[config.mk]
export PLATFORM = ihp-sg13g2
export DESIGN_NAME = crc_stream_engine_flat
export DESIGN_NICKNAME = d
export VERILOG_FILES = /design/src/rtl/crc_stream_engine_if.sv /design/src/rtl/crc_stream_engine.sv /design/src/flat_wrapper.sv
export SDC_FILE = /design/constraint.sdc
export NUM_CORES = 1
export LEC_CHECK = 0
export BUFFER_PORTS_ARGS = -buffer_cell sg13g2_buf_2
export CORE_MARGIN = 20
export CORE_UTILIZATION = 45
export CTS_CLUSTER_DIAMETER = 50
export DETAILED_ROUTE_END_ITERATION = 6
export PLACE_DENSITY_LB_ADDON = 0.25
export SETUP_SLACK_MARGIN = 0.4
export SYNTH_ARGS = -nofsm -noshare
export SYNTH_HDL_FRONTEND = slang
export SYNTH_SLANG_ARGS = --single-unit
[constraint.sdc]
create_clock -name clk -period 7.7 [get_ports clk]
set_clock_uncertainty 0.15 [all_clocks]
set_input_delay 2.31 -clock clk [delete_from_list [all_inputs] [get_ports clk]]
set_output_delay 2.31 -clock clk [all_outputs]
set_load 0.005 [all_outputs]
[src/rtl/crc_stream_engine_if.sv]
// Stream bundle for crc_stream_engine: beat input handshake
// and held result output handshake.
interface crc_stream_engine_if #(
  parameter int CRC_W  = 32,
  parameter int DATA_W = 8
);
  logic              in_valid;
  logic              in_ready;
  logic [DATA_W-1:0] in_data;
  logic              in_last;
  logic              out_valid;
  logic              out_ready;
  logic [CRC_W-1:0]  crc_out;
  logic [15:0]       frame_beats;

  modport master (
    output in_valid, in_data, in_last, out_ready,
    input  in_ready, out_valid, crc_out, frame_beats
  );

  modport slave (
    input  in_valid, in_data, in_last, out_ready,
    output in_ready, out_valid, crc_out, frame_beats
  );
endinterface

[src/rtl/crc_stream_engine.sv]
// Frame-oriented generic CRC engine, DATA_W bits per beat.
// Optional residue check of received codewords: CRC_CHECK_EN.
module crc_stream_engine #(
  parameter int               CRC_W       = 32,
  parameter int               DATA_W      = 8,
  parameter logic [CRC_W-1:0] POLY        = CRC_W'(32'h04C11DB7),
  parameter logic [CRC_W-1:0] INIT        = '1,
  parameter logic [CRC_W-1:0] XOR_OUT     = '1,
  parameter bit               REFLECT_IN  = 1'b0,
  parameter bit               REFLECT_OUT = 1'b0
`ifdef CRC_CHECK_EN
  ,
  parameter logic [CRC_W-1:0] RESIDUE     = CRC_W'(32'hC704DD7B)
`endif
) (
  input  logic clk,
  input  logic rst,
  input  logic abort,
  crc_stream_engine_if.slave bus
`ifdef CRC_CHECK_EN
  ,
  output logic crc_match
`endif
);

  typedef enum logic {ACCUM, DONE} state_e;

  state_e           state_q, state_d;
  logic [CRC_W-1:0] crc_q, crc_d;
  logic [15:0]      cnt_q, cnt_d;
  logic [CRC_W-1:0] crc_out_q;
  logic [15:0]      beats_q;
  logic [CRC_W-1:0] crc_nxt;
  logic [CRC_W-1:0] crc_fin;
  logic [15:0]      cnt_inc;
  logic             accept;
  logic             load;

  function automatic logic [CRC_W-1:0] fold(
    input logic [CRC_W-1:0]  r,
    input logic [DATA_W-1:0] d
  );
    logic [CRC_W-1:0] c;
    logic             fb;
    c = r;
    for (int i = 0; i < DATA_W; i++) begin
      fb = c[CRC_W-1] ^ (REFLECT_IN ? d[i] : d[DATA_W-1-i]);
      c  = (c << 1) ^ (fb ? POLY : '0);
    end
    return c;
  endfunction

  function automatic logic [CRC_W-1:0] bitrev(
    input logic [CRC_W-1:0] r
  );
    logic [CRC_W-1:0] o;
    for (int i = 0; i < CRC_W; i++)
      o[i] = r[CRC_W-1-i];
    return o;
  endfunction

  assign bus.in_ready = !rst &&
    (state_q == ACCUM || bus.out_ready);
  assign bus.out_valid   = (state_q == DONE);
  assign bus.crc_out     = crc_out_q;
  assign bus.frame_beats = beats_q;

  assign accept = bus.in_valid && bus.in_ready && !abort;
  assign crc_nxt = fold(crc_q, bus.in_data);
  assign crc_fin = (REFLECT_OUT ? bitrev(crc_nxt) : crc_nxt)
                   ^ XOR_OUT;
  assign cnt_inc = (cnt_q == 16'hFFFF) ? cnt_q
                                       : cnt_q + 16'd1;

  // A last beat taken while DONE replaces the held result.
  always_comb begin
    state_d = state_q;
    crc_d   = crc_q;
    cnt_d   = cnt_q;
    load    = 1'b0;
    if (state_q == DONE && bus.out_ready)
      state_d = ACCUM;
    unique case (1'b1)
      abort: begin
        state_d = ACCUM;
        crc_d   = INIT;
        cnt_d   = '0;
      end
      accept && bus.in_last: begin
        state_d = DONE;
        crc_d   = INIT;
        cnt_d   = '0;
        load    = 1'b1;
      end
      accept && !bus.in_last: begin
        crc_d = crc_nxt;
        cnt_d = cnt_inc;
      end
      default: ;
    endcase
  end

  always_ff @(posedge clk or posedge rst) begin
    if (rst) begin
      state_q   <= ACCUM;
      crc_q     <= INIT;
      cnt_q     <= '0;
      crc_out_q <= '0;
      beats_q   <= '0;
    end else begin
      state_q <= state_d;
      crc_q   <= crc_d;
      cnt_q   <= cnt_d;
      if (load) begin
        crc_out_q <= crc_fin;
        beats_q   <= cnt_inc;
      end
    end
  end

`ifdef CRC_CHECK_EN
  logic match_q;

  assign crc_match = match_q;

  always_ff @(posedge clk or posedge rst) begin
    if (rst)
      match_q <= 1'b0;
    else if (abort)
      match_q <= 1'b0;
    else if (load)
      match_q <= (crc_nxt == RESIDUE);
  end
`endif

endmodule

[src/flat_wrapper.sv]
// flat-port wrapper written by rule: the top's interface ports become plain ports
module crc_stream_engine_flat 
#(
  parameter int               CRC_W       = 32,
  parameter int               DATA_W      = 8,
  parameter logic [CRC_W-1:0] POLY        = CRC_W'(32'h04C11DB7),
  parameter logic [CRC_W-1:0] INIT        = '1,
  parameter logic [CRC_W-1:0] XOR_OUT     = '1,
  parameter bit               REFLECT_IN  = 1'b0,
  parameter bit               REFLECT_OUT = 1'b0

)
  (clk, rst, abort, bus_in_valid, bus_in_data, bus_in_last, bus_out_ready, bus_in_ready, bus_out_valid, bus_crc_out, bus_frame_beats);
  crc_stream_engine_if #(.CRC_W(CRC_W), .DATA_W(DATA_W)) bus_i ();
  input  logic clk;
  input  logic rst;
  input  logic abort;
  input wire logic [$bits(bus_i.in_valid)-1:0] bus_in_valid;
  input wire logic [$bits(bus_i.in_data)-1:0] bus_in_data;
  input wire logic [$bits(bus_i.in_last)-1:0] bus_in_last;
  input wire logic [$bits(bus_i.out_ready)-1:0] bus_out_ready;
  output wire logic [$bits(bus_i.in_ready)-1:0] bus_in_ready;
  output wire logic [$bits(bus_i.out_valid)-1:0] bus_out_valid;
  output wire logic [$bits(bus_i.crc_out)-1:0] bus_crc_out;
  output wire logic [$bits(bus_i.frame_beats)-1:0] bus_frame_beats;
  assign bus_i.in_valid = bus_in_valid;
  assign bus_i.in_data = bus_in_data;
  assign bus_i.in_last = bus_in_last;
  assign bus_i.out_ready = bus_out_ready;
  assign bus_in_ready = bus_i.in_ready;
  assign bus_out_valid = bus_i.out_valid;
  assign bus_crc_out = bus_i.crc_out;
  assign bus_frame_beats = bus_i.frame_beats;
  crc_stream_engine #(.CRC_W(CRC_W), .DATA_W(DATA_W), .POLY(POLY), .INIT(INIT), .XOR_OUT(XOR_OUT), .REFLECT_IN(REFLECT_IN), .REFLECT_OUT(REFLECT_OUT)) u_core (.clk(clk), .rst(rst), .abort(abort), .bus(bus_i));
endmodule
Word level (Yosys, flattened, before mapping) --
Cells that the tools add are included.
Storage, ports and cells: bits in registers 97, bits in latches 0, RAM bits 0, ROM bits 0, bits of input ports 14, word-level logic and storage cells 52, memories kept 0
Operators by class: add/sub/neg operators 1, multipliers 0, divide/modulo/power cells 0, $lt $le $gt $ge 0, equal/unequal tests 1, shift operators 0, mux-type cells 14, bitwise operators 18, reductions and logical operators 13
Operators by type and width (count):
- 32-bit bitwise XOR | 8
- 27-bit two-way mux | 8
- 32-bit one-hot mux with 2 select lines | 1
- 32-bit inverter | 1
- 16-bit one-hot mux with 2 select lines | 1
- 16-bit by 1-bit adder with 16-bit output (second input constant) | 1
- 16-bit equality test (second input constant) | 1
- 16-bit two-way mux | 1
- 1-bit bitwise XOR | 8
- 1-bit logical AND | 6
- 1-bit zero test | 3
- 3-bit nonzero test | 1
- 1-bit two-way mux | 2
- 1-bit one-hot mux with 2 select lines | 1
- 2-bit nonzero test | 1
- 2-bit OR reduction | 1
- 1-bit logical OR | 1
- 1-bit inverter | 1

Logic depth before layout (Yosys ltp) --
Gate-level depths: netlist (run 1).
depth in word-level cells 25, depth in mapped cells 9, depth with buffers taken out 5

Worst setup path after synthesis (run 1) --
No wires, ideal clock.
kind input to output, from input port rst, to output port bus_in_ready, data arrival time 4.031 ns, data required time 5.240 ns, path slack 1.209 ns, stages on the path 2, buffers on the path 0, cell sequence inv_1 and2_1
Between the ends: cells in the longest elaborated chain, start to end 2
RTL lines:
- start: declaration | RTL line flat_wrapper.sv:16 | input logic rst;
- 1-bit zero test (no line)
- 1-bit logical AND | RTL line crc_stream_engine.sv:62 | assign bus.in_ready = !rst &&
- end: declaration | RTL line flat_wrapper.sv:22 | output wire logic [$bits(bus_i.in_ready)-1:0] bus_in_ready;
Every way passes these cells.

Worst setup path in the final report (run 1) --
from input port bus_out_ready, to output port bus_in_ready
Between the ends: cells in the longest elaborated chain, start to end 2
RTL lines:
- start: declaration | RTL line flat_wrapper.sv:21 | input wire logic [$bits(bus_i.out_ready)-1:0] bus_out_ready;
- 1-bit logical OR | RTL line crc_stream_engine.sv:63 | (state_q == ACCUM || bus.out_ready);
- 1-bit logical AND | RTL line crc_stream_engine.sv:62
Every way passes these cells.

==> results of run 1 <==
-- sequential cells by signal, summed over array words and instances (netlist names) --
register / cells
u_core.bus.crc_out: 32
u_core.crc_q: 32
u_core.bus.frame_beats: 16
u_core.cnt_q: 16
u_core.bus.out_valid: 1
-- cell usage in the layout, fill, tap and decap left out --
| cell type | instances |
|---|---|
| nand3_1 | 7 |
| a21o_1 | 13 |
| nor2b_1 | 1 |
| nor4_2 | 2 |
| inv_1 | 31 |
| and4_1 | 1 |
| nand2_1 | 70 |
| xor2_1 | 7 |
| nand4_1 | 5 |
| and2_1 | 3 |
| and3_1 | 2 |
| a22oi_1 | 6 |
| xnor2_1 | 71 |
| buf_1 | 49 |
| mux2_1 | 8 |
| dfrbpq_1 | 97 |
| nor2_1 | 14 |
| buf_2 | 63 |
| buf_8 | 16 |
| o21ai_1 | 87 |
| nand2b_1 | 5 |
| a21oi_1 | 24 |
| or2_1 | 2 |
| nor4_1 | 3 |
| buf_4 | 1 |
| nor3_1 | 3 |
-- metrics by stage --
step           hold WS [ps]  instances
2_1_floorplan           120        484
3_3_place_gp            120        559
6_report                132        591
5_1_grt                 147        591
3_5_place_dp            125        559
4_1_cts                 136        591
-- layer usage --
layer	wire length (um)	up-vias	GRT usage (%)
Metal1	-	1885	-
Metal2	7600	1644	15.5
Metal3	7520	39	11.7
Metal4	182	0	0
Metal5	0	-	0
-- worst max path at each step --
stage / from / to / slack [ps]
CTS: bus_out_ready / bus_in_ready / 2550
floorplan: rst / bus_in_ready / 1210
finish: bus_out_ready / bus_in_ready / 2550
global placement: bus_out_ready / bus_in_ready / 2580
global route: bus_out_ready / bus_in_ready / 2530
detailed placement: bus_out_ready / bus_in_ready / 2550
-- where the power goes --
group | total (uW) | switching (uW) | internal (uW)
sequential | 808 | 23.7 | 784
clock | 291 | 128 | 163
combinational | 210 | 117 | 93.5
total | 1310 | 268 | 1040
-- cell families (layout without fill, tap and decap cells) --
family          after synthesis  count (layout)  synth area share (%)
compound gates              130             130                  14.3
xor+xnor                     78              78                  13.1
buf+inv                      53             160                  4.60
flops                        97              97                  55.0
mux                           8               8                  1.68
simple gates                118             118                  11.2
-- layout make-up --
class,instances,area (um2)
inverter,16,87.1
sequential,97,4750
multi-input combinational,334,3490
clock buffer,17,392
clock inverter,15,81.6
fill,1049,8560
timing repair buffer,112,927
-- critical path, delay by kind of cell --
family | cells | cell delay [ps]
and+or+nand+nor | 2 | 240
buffers and inverters | 2 | 140
==> results_dict.tcl, run 1 <==
set metrics [dict create \
    status "complete, but fails checks" \
    violations "fanout limit" \
    clockRootBuffer "buf_4" \
    drive_gt1_share_pct 13.9 \
    drt_iter0_drc 113 \
    grt_max_degree 17 \
    fin_util_pct 53.2 \
    yosysMostFrequentCell "dfrbpq_1" \
    crit_chain "buf_2 > nand2b_1 > and2_1 > buf_2" \
    cp.arrival_ps 2690 \
    drv_fanout 1 \
    setup_viol 0 \
    core_area_um2 18300 \
    hold_class "reg -> reg" \
    grt_usage_pct 6.72 \
    ys_top_cells_by_count "dfrbpq_1 (97), o21ai_1 (87), xnor2_1 (71)" \
    vias 3568 \
    synthDominantCellAreaShare_pct 55.0 \
    critPathKind "in -> out" \
    worst_slew_pin_slew_ps 535 \
    start_util_pct 47.2 \
    die_w_um 179 \
    fmax_ghz 0.194 \
    syn_avg_cell_area_um2 17.8 \
    synthesis.nets 498 \
    stdcell_area_um2 9730 \
    cts_tree "built" \
    total_power_uw 1310 \
    viasPerCell 6.04 \
    cp_slowest_cell "nand2b_1" \
    start_kind "input pin" \
    cts.repair.resized 0 \
    clock_latency_ps 340 \
    fp.dieH_um 179 \
    area_growth_pct 12.6 \
    max-cap-violations 0 \
    ys_seq_elements 97 \
    ys_top_cells_by_area "dfrbpq_1 (55%), xnor2_1 (12%), o21ai_1 (9.1%)" \
    min_period_ps 5150 \
    p_per_area_nw_per_um2 135 \
    setup_tns_ps 0 \
    clk_pin_slew_ps 40 \
    r2r_setup_slack_ps 5750 \
    clock_sinks 97 \
    dp_hpwl_mm 11.8 \
    hold_depth 2 \
    diodes 0 \
    cts_buffers 17 \
    drv_slew 0 \
    drcViolationCount 0 \
    dr.pass1.iters 4 \
    slowest_delay_ps 120 \
    endpoint_kind "output pin" \
    gp_congestion 0.505 \
    worstHoldStart "u_core.bus.frame_beats[14]" \
    fin_nets 592 \
    antenna_found_initial 0 \
    totalWireLength_mm 15.3 \
    cp_common_cell "buf_2" \
    synth_cell_types 26 \
    die_area_um2 31900 \
    row_count 35 \
    ys_warn_count 1 \
    grt_setup_unrepaired "no" \
    ioPinCount 64 \
    slew_headroom_pct 78.7 \
    routedWlPerCell_um 25.9 \
    cts_buffer_depth 2 \
    postCtsSetupBuffers 0 \
    p_leak_uw 0.581 \
    synth_top_area_cell "dfrbpq_1" \
    io_buffers 63 \
    n_tap_cell 0 \
    ant_nets 0 \
    cts_hold_buffers 0 \
    timing.rr.end "u_core.bus.crc_out[25]" \
    synth_area_um2 8630 \
    final_critical_path_setup_slack_ps 2550 \
    cp_data_required_time_ps 5240 \
    synth_top_flop_cell "dfrbpq_1" \
    r2r_cells 9 \
    grt_pass1_wl_mm 24.3 \
    ir_worst_vdd_uv 1710 \
    grt_overflow_total 0 \
    syn_inst 484 \
    finalHoldViolCount 0 \
    reg2reg_from "u_core.bus.out_valid" \
    cts_max_level 4 \
    hold_end "u_core.bus.frame_beats[14]" \
    period_share_pct 66.9 \
    placed_area_um2 9250 \
    place_ws_ps 2550 \
    grt_pass1_vias 3868 \
    critical_path.max_fanout 4 \
    ys_seq_area_share_pct 55.0 \
]
Note: power is estimated with default switching activity, not from simulation.
==> inputs of run 2 (changes only) <==
--- a/config.mk
+++ b/config.mk
@@ -5,6 +5,7 @@
 export SDC_FILE = /design/constraint.sdc
 export NUM_CORES = 1
 export LEC_CHECK = 0
+export ABC_AREA = 1
 export BUFFER_PORTS_ARGS = -buffer_cell sg13g2_buf_2
 export CORE_MARGIN = 20
 export CORE_UTILIZATION = 45
==> constraint.sdc (replaced) <==
create_clock -name clk -period 5.3 [get_ports clk]
set_clock_uncertainty 0.15 [all_clocks]
set_input_delay 1.59 -clock clk [delete_from_list [all_inputs] [get_ports clk]]
set_output_delay 1.59 -clock clk [all_outputs]
set_load 0.005 [all_outputs]
==> run 2 against run 1 <==
  * The flow still finishes with violations (fanout limit)
  * Synthesized area up 1.9%
  * Largest cell class unchanged
  * Utilization up 0.62 points
  * Critical endpoint unchanged
  * Sequential power up 52%
  * Setup slack worse by 890 ps
  * Sequential share of layout area down 2.4 points
==> results_dict.tcl, run 2 <==
set metrics [dict create \
    status "complete, but fails checks" \
    violations "fanout limit" \
    antenna_found_initial 0 \
    die_w_um 180 \
    setup_viol 0 \
    worst_slew_pin_slew_ps 531 \
    cp.arrival_ps 1900 \
    start_kind "input pin" \
    total_power_uw 2340 \
    viasPerCell 5.61 \
    ys_top_cells_by_area "dfrbpq_1 (54%), xnor2_1 (12%), nand2_1 (7.1%)" \
    grt_overflow_total 0 \
    fill_cells 1064 \
    hold_class "reg -> reg" \
    multi_input_area_um2 3570 \
    p_leak_uw 0.610 \
    synth_top_flop_cell "dfrbpq_1" \
    area_growth_pct 16.2 \
    clk_pin_slew_ps 30 \
    min_period_ps 3640 \
    gp_congestion 0.523 \
    cts_tree "built" \
    synth_cell_types 22 \
    ir_worst_vdd_uv 7280 \
    drcViolationCount 0 \
    clock_sinks 97 \
    totalWireLength_mm 15.0 \
    clockRootBuffer "buf_8" \
    wl_metal2_mm 8.22 \
    metal3_length_mm 6.57 \
    grt_usage_pct 6.65 \
    route.metal4.wl_um 233 \
    dr.pass1.iters 6 \
    synthesis.nets 495 \
    core_area_um2 19000 \
    p_per_area_nw_per_um2 229 \
    drv_fanout 1 \
    synthDominantCellAreaShare_pct 54.0 \
    period_share_pct 68.7 \
    ioPinCount 64 \
    start_util_pct 46.3 \
    slew_headroom_pct 78.8 \
    setup_tns_ps 0 \
    n_tap_cell 0 \
    io_buffers 63 \
    cts.repair.resized 0 \
    ys_seq_area_share_pct 54.0 \
    critical_path.max_fanout 2 \
    drv_slew 0 \
    cts_buffers 17 \
    drt_iter0_drc 91 \
    cts_hold_buffers 0 \
    fin_nets 592 \
    critPathKind "in -> out" \
    grt_pass1_wl_mm 24.1 \
    die_area_um2 32300 \
    grt_setup_unrepaired "no" \
    grt_pass1_vias 3617 \
    syn_inst 481 \
    register_area_um2 4750 \
    cts_max_level 4 \
    ys_seq_elements 97 \
    finalHoldViolCount 0 \
    ys_warn_count 1 \
    final_common_cell "dfrbpq_1" \
    max-cap-violations 0 \
    fp.dieH_um 180 \
    endpoint_kind "output pin" \
    synth_top_area_cell "dfrbpq_1" \
    ys_top_cells_by_count "dfrbpq_1 (97), nand2_1 (86), xnor2_1 (70)" \
    syn_avg_cell_area_um2 18.3 \
    cp_data_required_time_ps 3560 \
    drive_gt1_share_pct 22.7 \
    final_cell_mix "dfrbpq_1 (97), nand2_1 (86), xnor2_1 (70)" \
    grt_max_degree 17 \
    routed.top_layer "Metal4" \
    vias 3318 \
    row_count 36 \
    diodes 0 \
    postCtsSetupBuffers 0 \
    cts_buffer_depth 2 \
    dp_hpwl_mm 11.8 \
    yosysMostFrequentCell "dfrbpq_1" \
    fmax_ghz 0.275 \
    clock_latency_ps 310 \
    ant_nets 0 \
    routedWlPerCell_um 25.4 \
    synth_area_um2 8800 \
]
-- run 2: kinds of logic (layout without fill, tap and decap cells) --
group | count (synthesis) | after routing | share of synthesized area, %
compound gates | 40 | 40 | 4.12
simple gates | 165 | 165 | 16.5
buf+inv | 66 | 176 | 5.50
xor+xnor | 82 | 82 | 13.5
mux | 31 | 31 | 6.39
flops | 97 | 97 | 54.0
-- run 2: cell type report --
| cell class | count | area share [%] |
|---|---|---|
| repair buffers | 99 | 8.14 |
| multi-input cells | 318 | 34.9 |
| clock inverters | 15 | 0.798 |
| flip-flops and latches | 97 | 46.5 |
| inverters | 45 | 2.40 |
| clock buffers | 17 | 7.33 |
-- run 2: layer usage --
metal / up-vias / track usage [%]
Metal5: - / 0
Metal4: 0 / 0
Metal3: 33 / 10.5
Metal1: 1790 / -
Metal2: 1495 / 16.8
-- run 2: critical path, stage by stage --
cell	delay, ps
buf_2	50
inv_1	40
a21oi_1	110
buf_2	110
-- run 2: path summary, 6_finish.rpt --
kind,start,to,slack [ps],depth (start not counted)
setup / recovery,bus_out_ready,bus_in_ready,1660,4
hold / removal,u_core.bus.frame_beats[13],u_core.bus.frame_beats[13],140,2
setup reg to reg,u_core.cnt_q[0],u_core.cnt_q[2],2890,11
hold reg to reg,u_core.bus.frame_beats[13],u_core.bus.frame_beats[13],140,2
max in group asynchronous,rst,u_core.bus.crc_out[11],2750,5
min in group asynchronous,rst,u_core.bus.frame_beats[9],1480,2
-- run 2: stage by stage --
stage                     std cells  cell area, um2  util [%]  hold WS, ps  setup WS (ps)
final                           591           10200      53.8          141           1660
after global routing            591           10200      53.8          161           1640
after CTS                       591           10200      53.8          147           1660
after detailed placement        559            9390      49.4          137           1670
after global placement          559            9390      49.4          136           1700
after floorplan                 481            8800         -          121           1680
-- run 2: power by group --
part	switching, uW	internal (uW)	total, uW
logic	208	210	418
registers	47.3	1190	1230
clock network	227	460	688
==> inputs of run 3 (changes only) <==
==> constraint.sdc (replaced) <==
create_clock -name clk -period 2.97 [get_ports clk]
set_clock_uncertainty 0.15 [all_clocks]
set_input_delay 0.891 -clock clk [delete_from_list [all_inputs] [get_ports clk]]
set_output_delay 0.891 -clock clk [all_outputs]
set_load 0.005 [all_outputs]
==> run 3 against run 2 <==
  * The flow still finishes with violations (fanout limit)
  * Highest routed layer unchanged
  * Routed wire length increased by 3.9%
  * Sequential power rose by 79%
  * Die area is the same
  * Worst hold slack improved by 6.0 ps
  * Setup slack worse by 970 ps
  * Utilization rose by 0.80 points
  * Largest cell class unchanged
  * Non-clock buffer count up 16
  * Combinational power up 84%
  * Clock power grew 79%
  * Sequential share of layout area is 0.68 points lower
  * Clock-buffer cell count is the same
  * First-iteration DRC count rose by 70%
==> results_dict.tcl, run 3 (same netlist as run 2, synthesis figures left out) <==
set metrics [dict create \
    status "complete, but fails checks" \
    violations "fanout limit" \
    drive_gt1_share_pct 23.9 \
    grt_pass1_vias 3666 \
    final_common_cell "dfrbpq_1" \
    max-cap-violations 0 \
    cts_max_level 4 \
    final_critical_path_setup_slack_ps 687 \
    start_util_pct 46.3 \
    row_count 36 \
    finalHoldViolCount 0 \
    setup_tns_ps 0 \
    grt_pass1_wl_mm 24.4 \
    die_w_um 180 \
    cts_buffer_depth 2 \
    cp_data_required_time_ps 3000 \
    drv_fanout 1 \
    cp.arrival_ps 2320 \
    cts_hold_buffers 0 \
    place_ws_ps 522 \
    drt_iter0_drc 155 \
    ioPinCount 64 \
    critPathKind "reg -> reg" \
    ant_nets 0 \
    slew_headroom_pct 80.9 \
    n_tap_cell 0 \
    fin_nets 608 \
    clock_sinks 97 \
    r2r_cells 12 \
    total_power_uw 4200 \
    crit_chain "nand2_2 > nor3_2 > nand4_1 > nor3_2 > nand4_1 > nor3_2 > nand3_1 > buf_4 > buf_1 > nand2_2 > nand2_2 > nand2_2" \
    endpoint_kind "register" \
    hold_depth 2 \
    viasPerCell 5.73 \
    dp_hpwl_mm 12.0 \
    grt_max_degree 17 \
    io_buffers 63 \
    final_cell_mix "dfrbpq_1 (97), nand2_1 (86), xnor2_1 (70), buf_2 (70), inv_1 (59)" \
    clk_pin_slew_ps 30 \
    hold_class "reg -> reg" \
    drcViolationCount 0 \
    grt_usage_pct 6.79 \
    setup_viol 0 \
    placed_area_um2 9500 \
    critical_path.max_fanout 8 \
    diodes 0 \
    stdcell_area_um2 10400 \
    antenna_found_initial 0 \
    core_area_um2 19000 \
    grt_setup_unrepaired "no" \
    clock_latency_ps 300 \
    area_growth_pct 17.9 \
    gp_congestion 0.520 \
    start_kind "register" \
    fmax_ghz 0.438 \
    min_period_ps 2280 \
    fp.dieH_um 180 \
    period_share_pct 76.9 \
    cts.repair.resized 0 \
    totalWireLength_mm 15.6 \
    cts_buffers 17 \
    cts_tree "built" \
    slowest_delay_ps 300 \
    worst_slew_pin_slew_ps 480 \
    cp_slowest_cell "nand4_1" \
    cp_common_cell "nand2_2" \
    drv_slew 0 \
    dr.pass1.iters 4 \
    ir_worst_vdd_uv 4620 \
    vias 3479 \
    grt_overflow_total 0 \
    clockRootBuffer "buf_8" \
    p_per_area_nw_per_um2 405 \
    postCtsSetupBuffers 0 \
    die_area_um2 32300 \
    p_leak_uw 0.601 \
    routedWlPerCell_um 25.7 \
]
==> run 3: cell types whose count changed in the layout (fill, tap and decap cells not counted) <==
| cell | delta |
|---|---|
| buf_1 | +6 |
| inv_1 | -1 |
| buf_4 | +3 |
| buf_2 | +7 |
| inv_2 | +1 |
==> run 3: layout make-up <==
cell class                      count  area [um2]
Clock buffer                       17         749
Clock inverter                     15        81.6
Fill cell                        1063        8630
Inverter                           45         247
Multi-Input combinational cell    318        3570
Sequential cell                    97        4750
Timing Repair Buffer              115         983
==> run 3: worst paths after layout <==
kind,from,endpoint,slack (ps)
setup / recovery,u_core.cnt_q[0],u_core.bus.frame_beats[6],690
hold / removal,u_core.bus.frame_beats[13],u_core.bus.frame_beats[13],150
setup reg to reg,u_core.cnt_q[0],u_core.bus.frame_beats[6],690
hold reg to reg,u_core.bus.frame_beats[13],u_core.bus.frame_beats[13],150
max in group asynchronous,rst,u_core.bus.crc_out[23],1270
min in group asynchronous,rst,u_core.crc_q[0],710
==> run 3: metal layers <==
| layer | wire, um | global-route usage (%) |
|---|---|---|
| Metal2 | 8520 | 17.2 |
| Metal3 | 6870 | 10.7 |
| Metal4 | 210 | 0 |
| Metal5 | 0 | 0 |
==> run 3: critical path: cells and delay by family, from the launching register on <==
kind	cells	cell delay (ps)
DFF	1	240
and+or+nand+nor	10	1460
buffers and inverters	2	310
==> run 3: power by group <==
part / total (uW) / internal [uW] / switching (uW)
sequential: 2200 / 2120 / 84.0
combinational: 770 / 382 / 387
clock: 1230 / 821 / 406
total: 4200 / 3320 / 877
==> run 3: stage by stage <==
step	std cells	hold WS, ps	utilization [%]
after floorplan	481	121	-
after global placement	570	133	50.0
after detailed placement	570	139	50.0
after CTS	602	149	54.4
after global routing	607	161	54.6
final	607	147	54.6
